File: src/rtl/pipelined_left_shifter.sv
// -----------------------------------------------------------------------------
// pipelined_left_shifter
//   Registered left barrel shifter/rotator. A WIDTH-bit operand moves through
//   SHW registered mux stages. The first stage applies the largest power-of-two
//   shift (MSB of the shift amount) and the last stage applies a shift of 1.
//   One operand can enter per enabled cycle, and its result appears SHW enabled
//   cycles later. In logical mode the block also reports the last bit shifted
//   out (carry) and the OR of every bit shifted out (sticky overflow).
//
// Ports
//   clk_i        rising-edge clock
//   rst_i        synchronous reset, active-high (overrides en_i)
//   en_i         pipeline advance; 0 = every register holds
//   in_valid_i   d_i/shift_i/rot_i carry a valid operand this cycle
//   d_i          operand
//   shift_i      left shift amount, 0..WIDTH-1
//   rot_i        1 = rotate left, 0 = logical left with zero fill
//   out_valid_o  out_o/carry_o/ovf_o hold a new result this cycle
//   out_o        shifted/rotated result (holds the last result between valids)
//   carry_o      logical mode: last bit shifted out; rotate: 0
//   ovf_o        logical mode: OR of all bits shifted out; rotate: 0
// -----------------------------------------------------------------------------
module pipelined_left_shifter #(
    parameter int WIDTH = 8,
    parameter int SHW   = 3
) (
    input  logic             clk_i,
    input  logic             rst_i,
    input  logic             en_i,
    input  logic             in_valid_i,
    input  logic [WIDTH-1:0] d_i,
    input  logic [SHW-1:0]   shift_i,
    input  logic             rot_i,
    output logic             out_valid_o,
    output logic [WIDTH-1:0] out_o,
    output logic             carry_o,
    output logic             ovf_o
);

    for (genvar k = 0; k < SHW; k++) begin : g_stage
        // Shift amount handled by this stage: MSB-first, so WIDTH/2 down to 1.
        localparam int S = 1 << (SHW - 1 - k);

        // Stage inputs. Only the shift bits that have not yet been applied
        // travel down the pipe, so stage k sees SHW-k of them.
        logic             v_in;
        logic [WIDTH-1:0] x_in;
        logic             c_in;
        logic             o_in;
        logic [SHW-1-k:0] sh_in;
        logic             r_in;

        logic [WIDTH-1:0] x_d;
        logic             c_d;
        logic             o_d;

        logic             v_q;
        logic [WIDTH-1:0] x_q;
        logic             c_q;
        logic             o_q;

        if (k == 0) begin : g_first
            assign v_in  = in_valid_i;
            assign x_in  = d_i;
            assign c_in  = 1'b0;
            assign o_in  = 1'b0;
            assign sh_in = shift_i;
            assign r_in  = rot_i;
        end else begin : g_next
            assign v_in  = g_stage[k-1].v_q;
            assign x_in  = g_stage[k-1].x_q;
            assign c_in  = g_stage[k-1].c_q;
            assign o_in  = g_stage[k-1].o_q;
            assign sh_in = g_stage[k-1].g_fwd.sh_q;
            assign r_in  = g_stage[k-1].g_fwd.rot_q;
        end

        always_comb begin
            x_d = x_in;
            c_d = c_in;
            o_d = o_in;
            if (sh_in[SHW-1-k]) begin
                if (r_in) begin
                    x_d = {x_in[WIDTH-1-S:0], x_in[WIDTH-1:WIDTH-S]};
                    c_d = 1'b0;
                    o_d = 1'b0;
                end else begin
                    x_d = x_in << S;
                    c_d = x_in[WIDTH-S];
                    o_d = o_in | (|x_in[WIDTH-1:WIDTH-S]);
                end
            end
        end

        // Data and flags load only with a valid operand, so bubbles leave the
        // previous result in place.
        always_ff @(posedge clk_i) begin
            if (rst_i) begin
                v_q <= 1'b0;
                x_q <= '0;
                c_q <= 1'b0;
                o_q <= 1'b0;
            end else if (en_i) begin
                v_q <= v_in;
                if (v_in) begin
                    x_q <= x_d;
                    c_q <= c_d;
                    o_q <= o_d;
                end
            end
        end

        // The remaining shift bits and the mode are forwarded to all stages
        // except the last one, whose output needs neither.
        if (k < SHW - 1) begin : g_fwd
            logic [SHW-2-k:0] sh_q;
            logic             rot_q;

            always_ff @(posedge clk_i) begin
                if (rst_i) begin
                    sh_q  <= '0;
                    rot_q <= 1'b0;
                end else if (en_i && v_in) begin
                    sh_q  <= sh_in[SHW-2-k:0];
                    rot_q <= r_in;
                end
            end
        end
    end

    assign out_valid_o = g_stage[SHW-1].v_q;
    assign out_o       = g_stage[SHW-1].x_q;
    assign carry_o     = g_stage[SHW-1].c_q;
    assign ovf_o       = g_stage[SHW-1].o_q;

endmodule

File: config.mk
export PLATFORM = ihp-sg13g2
export DESIGN_NAME = pipelined_left_shifter
export DESIGN_NICKNAME = d
export VERILOG_FILES = /design/src/rtl/pipelined_left_shifter.sv
export SDC_FILE = /design/constraint.sdc
export NUM_CORES = 1
export LEC_CHECK = 0
export BUFFER_PORTS_ARGS = -buffer_cell sg13g2_buf_2
export CAP_MARGIN = 20
export CORE_ASPECT_RATIO = 1.25
export CORE_UTILIZATION = 61
export DETAILED_ROUTE_END_ITERATION = 16
export HOLD_SLACK_MARGIN = 0.15
export MAX_ROUTING_LAYER = Metal4
export PLACE_DENSITY = 0.9
export SYNTH_ARGS = -nofsm -noshare
export SYNTH_HDL_FRONTEND = slang
export SYNTH_SLANG_ARGS = --single-unit
File: constraint.sdc
create_clock -name clk_i -period 1.08 [get_ports clk_i]
set_input_delay 0.216 -clock clk_i [delete_from_list [all_inputs] [get_ports clk_i]]
set_output_delay 0.216 -clock clk_i [all_outputs]
set_load 0.01 [all_outputs]
==> metrics, run 1 <==
Die W=103 microns; Crit Path Class=reg2reg; final hold vios=0; worst reg2reg path depth=3; vias in the first global route=1545; Longest Clk Path Bufs=2; share of layout cells above drive strength 1=14.3%; Pwr Density=674 mW/mm^2; main flop type after synthesis=dfrbpq_1; grt ovf=0; Slew Limit Headroom=92.9%; Syn Inst Count=203; RD Place Congestion=0.627; Yosys warning total=1; clock skew=0.00343 ns; share of the synthesized area in the top cell type=52.7%; CTS sink count=38; Clock Pin Slew Worst Setup and Hold Paths=0.04 ns; First-pass DRT Iterations=4; Pins Over Slew Limit=0; flop2flop setup slack=0.22 ns; Residual DRC=0; WHS Path Cells=3; Fillers=269; Antenna diodes=0; final worst setup slack=0.219 ns; Synth cell types=23; Tot Pwr=2.78 mW; reg2reg end=g_stage[1].o_q$_SDFFE_PP0P_; sequential area share after synthesis=52.7%; # IOs=27; register bit total from synthesis=38; cell accounting for the most synthesized area=dfrbpq_1; Hold Crit Start=rot_i; WP data arrival=0.93 ns; post-route minimum period=0.861 ns; Setup TNS Final=0 ns; worst r2r src=g_stage[0].g_fwd.sh_q[1]$_SDFFE_PP0P_; fin nets=296; overall routing resource usage=9.64%; worst-path cell chain=buf_1 > o21ai_1 > a221oi_1; pins over their fanout limit=0; Total Wirelength=5.47 mm; Die H=120 microns; latest clock arrival within the worst-skew pair=0.22 ns; core area=0.00563 sq mm; fmax=1160 MHz; first-pass GRT wire length=9.18 mm; worst hold path class=in2reg; Num CTS Buffers=9; syn avg cell area=17.4 sq um; VDD IR max=6040 uV; CTS root buf=buf_4; DIE AREA=0.0124 sq mm; MaxCap Viol Count=0; final critical-path share of the clock period=79.7%; initial antenna violation count=0; drt wl/cell=19.5 microns; CP max stage delay=0.29 ns; H-tree level count=3; FP Rows=22; vias per cell=5.46; Post-Syn Area=0.00353 sq mm; RSZ-0062 raised after global routing=no; startpoint types=register; Initial DRC Count=116; CTS tree=built; largest net degree at the start of global routing=9; Initial Util=62.8%; IO buf count=26; Slew @ Worst Pin=0.178 ns; CP max stage cell=dfrbpq_1; CTS resizes=0; final core utilization=73.1%; Min Hold Slack=0.188 ns; post-DP HPWL=4.32 mm; Synth top cells by count=dfrbpq_1 (38), nor2_1 (38), nor3_1 (20); top cells by area, synth=dfrbpq_1 (53%), mux2_1 (8.7%), nor2_1 (7.8%), nor3_1 (5.1%), a21oi_1 (4.4%); pre-CTS setup slack=0.137 ns; num tapcells=0; setup violators final=0; via count=1530; Pleak=111 nW; WP data required=1.15 ns; Max FO, Critical Path=8; post-CTS setup buffers=0; Synth-to-Final Area Change=16.5%; hold buffers post-CTS=0; DRT antenna net count=0; CP endpoint kind=register; status=finished clean; sink of the worst hold path=g_stage[0].g_fwd.rot_q$_SDFFE_PP0P_
-- per-layer routing --
metal	up-vias	global-route usage, %	wire (microns)
Metal1	841	-	-
Metal2	654	20.6	3240
Metal3	35	8.70	2030
Metal4	0	0	195
Metal5	-	-	0
-- stage by stage --
| step | instance area [sq um] | cells |
|---|---|---|
| final | 4120 | 280 |
| after global routing | 4120 | 280 |
| after CTS | 4100 | 279 |
| after detailed placement | 3960 | 268 |
| after global placement | 3960 | 268 |
| after floorplan | 3800 | 240 |
-- sequential cells by signal, summed over array words and instances, names as in the netlist --
name	count
g_stage.c_q	2
g_stage.v_q	2
g_stage.o_q	2
out_o	8
g_stage.x_q	16
ovf_o	1
g_stage.g_fwd.rot_q	2
carry_o	1
g_stage.g_fwd.sh_q	3
out_valid_o	1
-- worst max-delay path by stage --
stage                                     startpoint                              to  depth (start not counted)
2_1_floorplan                                   en_i     g_stage[1].c_q$_SDFFE_PP0P_                          4
3_3_place_gp                                    en_i           out_o[5]$_SDFFE_PP0P_                          6
3_5_place_dp                                    en_i           out_o[5]$_SDFFE_PP0P_                          6
4_1_cts        g_stage[0].g_fwd.sh_q[1]$_SDFFE_PP0P_     g_stage[1].o_q$_SDFFE_PP0P_                          3
5_1_grt        g_stage[0].g_fwd.sh_q[1]$_SDFFE_PP0P_  g_stage[1].x_q[0]$_SDFFE_PP0P_                          4
6_report       g_stage[0].g_fwd.sh_q[1]$_SDFFE_PP0P_     g_stage[1].o_q$_SDFFE_PP0P_                          3
-- area by class of cell --
type | instances | area (sq um) | share of cell area [%]
sequential | 38 | 1860 | 45.2
multi-input combinational | 141 | 1420 | 34.4
timing repair buffer | 43 | 372 | 9.03
tie | 38 | 276 | 6.70
clock buffer | 9 | 131 | 3.17
inverter | 9 | 49.0 | 1.19
clock inverter | 2 | 10.9 | 0.264
-- layout by cell type, fill, tap and decap left out --
| cell type | Yosys | final |
|---|---|---|
| a221oi_1 | 10 | 10 |
| buf_4 | 2 | 9 |
| nand3b_1 | 2 | 2 |
| dfrbpq_1 | 38 | 38 |
| nand2_1 | 15 | 15 |
| or4_1 | 1 | 1 |
| tiehi | 1 | 38 |
| nor3_1 | 20 | 20 |
| mux2_1 | 17 | 17 |
| nand2b_1 | 3 | 3 |
| nor2b_1 | 1 | 1 |
| buf_1 | 3 | 14 |
| inv_1 | 9 | 11 |
| o21ai_1 | 1 | 1 |
| and2_1 | 4 | 4 |
| a21o_1 | 2 | 2 |
| a21oi_1 | 17 | 17 |
| buf_2 | 6 | 28 |
| nand3_1 | 7 | 7 |
| dlygate4sd3_1 | 0 | 1 |
| nand2_2 | 3 | 3 |
| nor2_1 | 38 | 38 |
-- worst max-delay path: cells and delay by family, from the launching register on --
family	cells	cell delay, ns
buffers and inverters	1	0.17
flip-flops	1	0.29
AO/OA/AOI/OAI	2	0.26
-- power by group --
| group | switching, mW | internal [mW] |
|---|---|---|
| combinational | 0.0980 | 0.0809 |
| clock | 0.295 | 0.310 |
| sequential | 0.0266 | 1.96 |
| total | 0.420 | 2.36 |
-- logic make-up (layout without fill, tap and decap cells) --
kind of cell	Yosys count	count (layout)	share of synthesized area, %
other cells	1	38	0.205
flops	38	38	52.7
compound gates	30	30	9.45
buf+inv	23	63	6.99
mux	17	17	8.73
simple gates	94	94	21.9
(Power assumes the default switching activity.)
==> run 2: changes to the inputs <==
--- a/config.mk
+++ b/config.mk
@@ -8,11 +8,11 @@
 export BUFFER_PORTS_ARGS = -buffer_cell sg13g2_buf_2
 export CAP_MARGIN = 20
 export CORE_ASPECT_RATIO = 1.25
-export CORE_UTILIZATION = 61
+export CORE_UTILIZATION = 57
 export DETAILED_ROUTE_END_ITERATION = 16
 export HOLD_SLACK_MARGIN = 0.15
 export MAX_ROUTING_LAYER = Metal4
-export PLACE_DENSITY = 0.9
+export PLACE_DENSITY = 0.85
 export SYNTH_ARGS = -nofsm -noshare
 export SYNTH_HDL_FRONTEND = slang
 export SYNTH_SLANG_ARGS = --single-unit
==> constraint.sdc (replaced) <==
create_clock -name clk_i -period 0.8 [get_ports clk_i]
set_input_delay 0.16 -clock clk_i [delete_from_list [all_inputs] [get_ports clk_i]]
set_output_delay 0.16 -clock clk_i [all_outputs]
set_load 0.01 [all_outputs]
==> metrics, run 2 (same netlist as run 1, synthesis figures left out) <==
core area=0.00583 sq mm (was 0.00563 sq mm); most frequent cells in the layout=nor2_1 (38), tiehi (38), dfrbpq_1 (36) (was nor2_1 (38), dfrbpq_1 (38), tiehi (38)); Slew @ Worst Pin=0.151 ns (was 0.178 ns); First-pass DRT Iterations=4 (unchanged); VDD IR max=12800 uV (was 6040 uV); Metal2 usage=17.8% (was 20.6%); DRT Metal2 WL=3.07 mm (was 3.24 mm); DRT antenna net count=0 (unchanged); post-DP HPWL=4.18 mm (was 4.32 mm); GRT busiest layer=Metal2 (unchanged); Num CTS Buffers=9 (unchanged); Seq. cell area=0.00187 sq mm (was 0.00186 sq mm); number of flip-flops in the largest register=16 (unchanged); post-route minimum period=0.768 ns; Slew Limit Headroom=94.0% (was 92.9%); Die H=123 microns (was 120 microns); worst r2r src=g_stage[0].v_q$_SDFFE_PP0P_ (was g_stage[0].g_fwd.sh_q[1]$_SDFFE_PP0P_); Total Wirelength=5.36 mm (was 5.47 mm); Top reg by flops=g_stage.x_q (unchanged); Buf/Inv on CP=1 (unchanged); area occupied by multi-input gates=0.00142 sq mm (about the same); Net Sw Power=571 uW (was 420 uW); final critical-path share of the clock period=96.0%; RSZ-0062 raised after global routing=no (unchanged); status=finished clean (unchanged); Critical Path Source=d_i[4] (was g_stage[0].g_fwd.sh_q[1]$_SDFFE_PP0P_); global-route Metal4 utilization=0% (unchanged); worst hold path class=in2reg (unchanged); Max FO, Critical Path=4 (was 8); Clock Pin Slew Worst Setup and Hold Paths=0.04 ns (about the same); Metal4 WL=199 microns (was 195 microns); worst-path cell chain=dlygate4sd3_1 > or4_1 > nand3_1 > a21oi_1 (was buf_1 > o21ai_1 > a221oi_1); FP Rows=22 (unchanged); initial antenna violation count=0 (unchanged); IO buf count=26 (unchanged); latest clock arrival within the worst-skew pair=0.22 ns (about the same); DIE AREA=0.0130 sq mm (was 0.0124 sq mm); Finished Cell Area=0.00430 sq mm (was 0.00412 sq mm); post-CTS setup buffers=0 (unchanged); Pleak=114 nW (was 111 nW); CTS sink count=38 (unchanged); Clk pwr share=21.7% (was 21.8%); WP data required=0.90 ns (was 1.15 ns); CP max stage delay=0.41 ns (was 0.29 ns); grt ovf=0 (unchanged); final hold vios=0 (unchanged); Initial DRC Count=113 (was 116); Fillers=290 (was 269); overall routing resource usage=8.82% (was 9.64%); Die W=105 microns (was 103 microns); CP max stage cell=dlygate4sd3_1 (was dfrbpq_1); clock skew=0.00303 ns (was 0.00343 ns); pins over their fanout limit=0 (unchanged); RD Place Congestion=0.632 (was 0.627); startpoint types=primary input (was register); Longest Clk Path Bufs=2 (unchanged); setup violators final=0 (unchanged); # IOs=27 (unchanged); wire length on Metal3=2.09 mm (was 2.03 mm); grt Metal3 use=8.67% (was 8.70%); CP endpoint kind=register (unchanged); first-pass GRT wire length=9.21 mm (was 9.18 mm); Comb power frac=7.2% (was 6.4%); Synth-to-Final Area Change=21.7% (was 16.5%); num tapcells=0 (unchanged); Pwr Density=880 mW/mm^2 (was 674 mW/mm^2); share of layout cells above drive strength 1=17.4% (was 14.3%); MaxCap Viol Count=0 (unchanged); vias in the first global route=1641 (was 1545); Hold Crit Start=d_i[6] (was rot_i); fin nets=303 (was 296); fraction of power spent switching nets=15.1% (about the same); Flop pwr share=71.1% (was 71.7%); Pins Over Slew Limit=0 (unchanged); Post-DP Area=0.00408 sq mm (was 0.00396 sq mm); via count=1577 (was 1530); Crit Path Class=in2reg (was reg2reg); largest net degree at the start of global routing=9 (unchanged); Residual DRC=0 (unchanged); WP data arrival=0.87 ns (was 0.93 ns); Initial Util=60.6% (was 62.8%); H-tree level count=3 (unchanged); Antenna diodes=0 (unchanged); CTS root buf=buf_4 (unchanged); kind of cell adding the most delay to the critical path=buffers and inverters (was flip-flops); Pint=3.21 mW (was 2.36 mW); fmax=1300 MHz; CTS tree=built (unchanged); drt wl/cell=18.7 microns (was 19.5 microns); vias per cell=5.49 (was 5.46); Setup TNS Final=0 ns (unchanged)
-- run 2: cell count changes in the layout (fill, tap and decap cells not counted), moves of 2 or more --
| cell | previous run | this run |
|---|---|---|
| buf_1 | 14 | 10 |
| buf_2 | 28 | 26 |
| buf_4 | 9 | 15 |
| buf_8 | 0 | 3 |
| dfrbpq_1 | 38 | 36 |
| dfrbpq_2 | 0 | 2 |
| dlygate4sd3_1 | 1 | 5 |
-- run 2: final cells by class --
class | instances | share of cell area [%]
flip-flops and latches | 38 | 43.4
multi-input cells | 141 | 33.0
repair buffers | 50 | 12.7
tie cells | 38 | 6.42
clock buffers | 9 | 3.04
inverters | 9 | 1.14
clock inverters | 2 | 0.253
-- run 2: power by group through the flow --
stage / Sequential, mW / Clock (mW) / Combinational, mW
after floorplan: 2.71 / 0 / 0.182
after global placement: 2.71 / 0 / 0.248
after detailed placement: 2.72 / 0 / 0.254
after CTS: 2.69 / 0.841 / 0.270
after global routing: 2.69 / 0.917 / 0.307
final: 2.69 / 0.819 / 0.273
-- run 2: what timing repair did --
item                                   4_1_cts  5_1_grt
resized for setup                            0        3
setup endpoints to repair                    0       12
hold buffers                                 5        0
endpoints found under the hold margin        7        0
-- run 2: stage by stage --
step	instances	total power, mW	util [%]	setup WS, ns	hold slack (ns)
after global routing	287	3.92	73.8	0.00986	0.172
after detailed placement	272	2.97	70.0	-0.0450	0.289
after floorplan	240	2.89	-	0.0739	0.266
final	287	3.78	73.8	0.0324	0.158
after CTS	288	3.80	73.8	0.0150	0.152
after global placement	272	2.96	70.0	0.000255	0.284
-- run 2: worst register-to-register path, delay by kind of cell, from the launching register on --
kind	cells	stage delay (ns)
DFF	1	0.20
and+or+nand+nor	1	0.11
buffers and inverters	1	0.12
AOI/OAI and AO/OA	2	0.17
-- run 2: per-layer routing --
layer   share of wire [%]  vias to the layer above
Metal1                  -                      858
Metal2                 57                      679
Metal3                 39                       40
Metal4                3.7                        0
Metal5                  0                        -
-- run 2: final timing paths --
| path | endpoint | slack, ns | cells after the start |
|---|---|---|---|
| max | g_stage[0].o_q$_SDFFE_PP0P_ | 0.03 | 4 |
| min | g_stage[0].x_q[2]$_SDFFE_PP0P_ | 0.16 | 3 |
| max reg2reg | g_stage[1].x_q[0]$_SDFFE_PP0P_ | 0.06 | 4 |
| min reg2reg | ovf_o$_SDFFE_PP0P_ | 0.30 | 2 |
==> run 3: changes to the inputs <==
==> constraint.sdc (replaced) <==
create_clock -name clk_i -period 0.8 [get_ports clk_i]
set_input_delay 0.2 -clock clk_i [delete_from_list [all_inputs] [get_ports clk_i]]
set_output_delay 0.2 -clock clk_i [all_outputs]
set_load 0.01 [all_outputs]
==> metrics, run 3 (same netlist as run 1, synthesis figures left out) <==
Hold Crit Start=rot_i (was d_i[6]); Slew @ Worst Pin=0.165 ns (was 0.151 ns); post-route minimum period=0.716 ns (was 0.768 ns); post-CTS setup buffers=0 (unchanged); number of flip-flops in the largest register=16 (unchanged); Die W=105 microns (unchanged); share of layout cells above drive strength 1=16.3% (was 17.4%); Die H=123 microns (unchanged); MaxCap Viol Count=0 (unchanged); drt wl/cell=18.1 microns (was 18.7 microns); CP max stage cell=dfrbpq_1 (was dlygate4sd3_1); CTS sink count=38 (unchanged); RD Place Congestion=0.633 (was 0.632); initial antenna violation count=0 (unchanged); Longest Clk Path Bufs=2 (unchanged); WP data required=0.88 ns (was 0.90 ns); Num CTS Buffers=9 (unchanged); vias per cell=5.37 (was 5.49); WP data arrival=0.80 ns (was 0.87 ns); flop2flop setup slack=0.08 ns (was 0.06 ns); status=finished clean (unchanged); sink of the worst hold path=g_stage[0].g_fwd.rot_q$_SDFFE_PP0P_ (was g_stage[0].x_q[2]$_SDFFE_PP0P_); final critical-path share of the clock period=89.5% (was 96.0%); Clock Pin Slew Worst Setup and Hold Paths=0.04 ns (about the same); Critical Path Source=g_stage[0].v_q$_SDFFE_PP0P_ (was d_i[4]); # IOs=27 (unchanged); Crit Path Class=reg2reg (was in2reg); Pwr Density=885 mW/mm^2 (was 880 mW/mm^2); DIE AREA=0.0130 sq mm (unchanged); final core utilization=72.9% (was 73.8%); final hold vios=0 (unchanged); post-DP HPWL=4.17 mm (was 4.18 mm); Residual DRC=0 (unchanged); Pleak=117 nW (was 114 nW); reg2reg end=g_stage[1].x_q[1]$_SDFFE_PP0P_ (was g_stage[1].x_q[0]$_SDFFE_PP0P_); overall routing resource usage=8.59% (was 8.82%); core area=0.00583 sq mm (unchanged); first-pass GRT wire length=8.99 mm (was 9.21 mm); startpoint types=register (was primary input); CTS tree=built (unchanged); worst r2r src=g_stage[0].v_q$_SDFFE_PP0P_ (unchanged); WHS Path Cells=3 (unchanged); FP Rows=22 (unchanged); setup violators final=0 (unchanged); DRT antenna net count=0 (unchanged); Top reg by flops=g_stage.x_q (unchanged); worst hold path class=in2reg (unchanged); Pins Over Slew Limit=0 (unchanged); clock skew=0.00398 ns (was 0.00303 ns); num tapcells=0 (unchanged); H-tree level count=3 (unchanged); grt ovf=0 (unchanged); Total Wirelength=5.23 mm (was 5.36 mm); Slew Limit Headroom=93.4% (was 94.0%); pins over their fanout limit=0 (unchanged); Initial Util=60.6% (unchanged); VDD IR max=7620 uV (was 12800 uV); fmax=1400 MHz (was 1300 MHz); via count=1553 (was 1577); worst-path cell chain=nand2_2 > buf_4 > a21oi_1 > a221oi_1 (was dlygate4sd3_1 > or4_1 > nand3_1 > a21oi_1); IO buf count=26 (unchanged); CTS root buf=buf_4 (unchanged); Antenna diodes=0 (unchanged); First-pass DRT Iterations=5 (was 4); Synth-to-Final Area Change=20.3% (was 21.7%); vias in the first global route=1583 (was 1641); most frequent cells in the layout=nor2_1 (38), tiehi (38), dfrbpq_1 (37) (was nor2_1 (38), tiehi (38), dfrbpq_1 (36)); largest net degree at the start of global routing=9 (unchanged); fin nets=305 (was 303); latest clock arrival within the worst-skew pair=0.22 ns (about the same); RSZ-0062 raised after global routing=no (unchanged); worst reg2reg path depth=4 (unchanged); CP max stage delay=0.20 ns (was 0.41 ns); Initial DRC Count=98 (was 113); Setup TNS Final=0 ns (unchanged); Min Hold Slack=0.172 ns (was 0.158 ns); CP endpoint kind=register (unchanged); Max FO, Critical Path=8 (was 4)
-- run 3: cell count changes in the layout (fill, tap and decap cells not counted), sizes merged --
cell         previous run  this run
dlygate4sd3             5         2
buf                    54        59
-- run 3: worst max-delay path by stage --
stage	endpoint	depth (start not counted)
after global placement	g_stage[0].x_q[4]$_SDFFE_PP0P_	5
after CTS	out_o[4]$_SDFFE_PP0P_	4
after detailed placement	g_stage[0].x_q[4]$_SDFFE_PP0P_	5
final	g_stage[1].x_q[1]$_SDFFE_PP0P_	4
after floorplan	out_o[7]$_SDFFE_PP0P_	4
after global routing	out_o[0]$_SDFFE_PP0P_	4
-- run 3: what timing repair did --
action	in CTS	in global routing
resized for setup	0	1
endpoints found under the setup margin	0	7
hold buffers	2	0
endpoints found under the hold margin	2	0
-- run 3: cell type report --
cell class / count / area [sq um]
clock buffers: 9 / 131
clock inverters: 2 / 10.9
fillers: 289 / 1580
inverters: 9 / 49.0
multi-input cells: 141 / 1420
flip-flops and latches: 38 / 1860
tie cells: 38 / 276
repair buffers: 52 / 503
-- run 3: stage by stage --
step / instances / power (mW) / worst slack (ns) / area [sq um]
after global routing: 289 / 3.91 / 0.0243 / 4250
after detailed placement: 276 / 2.97 / -0.0641 / 4070
after global placement: 276 / 2.96 / -0.0218 / 4070
final: 289 / 3.76 / 0.0837 / 4250
after CTS: 289 / 3.79 / 0.0270 / 4250
after floorplan: 240 / 2.89 / 0.0739 / 3800
-- run 3: routing by layer --
layer	wire length [microns]	global-route usage (%)	vias up
Metal5	0	-	-
Metal4	123	0	0
Metal3	2060	8.81	27
Metal2	3040	16.9	661
Metal1	-	-	865
-- run 3: power breakdown --
part	switching, mW	internal (mW)
clock network	0.397	0.419
registers	0.0349	2.65
logic	0.134	0.125
-- run 3: critical path: cells and delay by family (launching register included) --
family / cells / cell delay (ns)
flip-flops: 1 / 0.20
AO/OA/AOI/OAI: 2 / 0.17
buffers and inverters: 1 / 0.13
AND/OR/NAND/NOR: 1 / 0.08
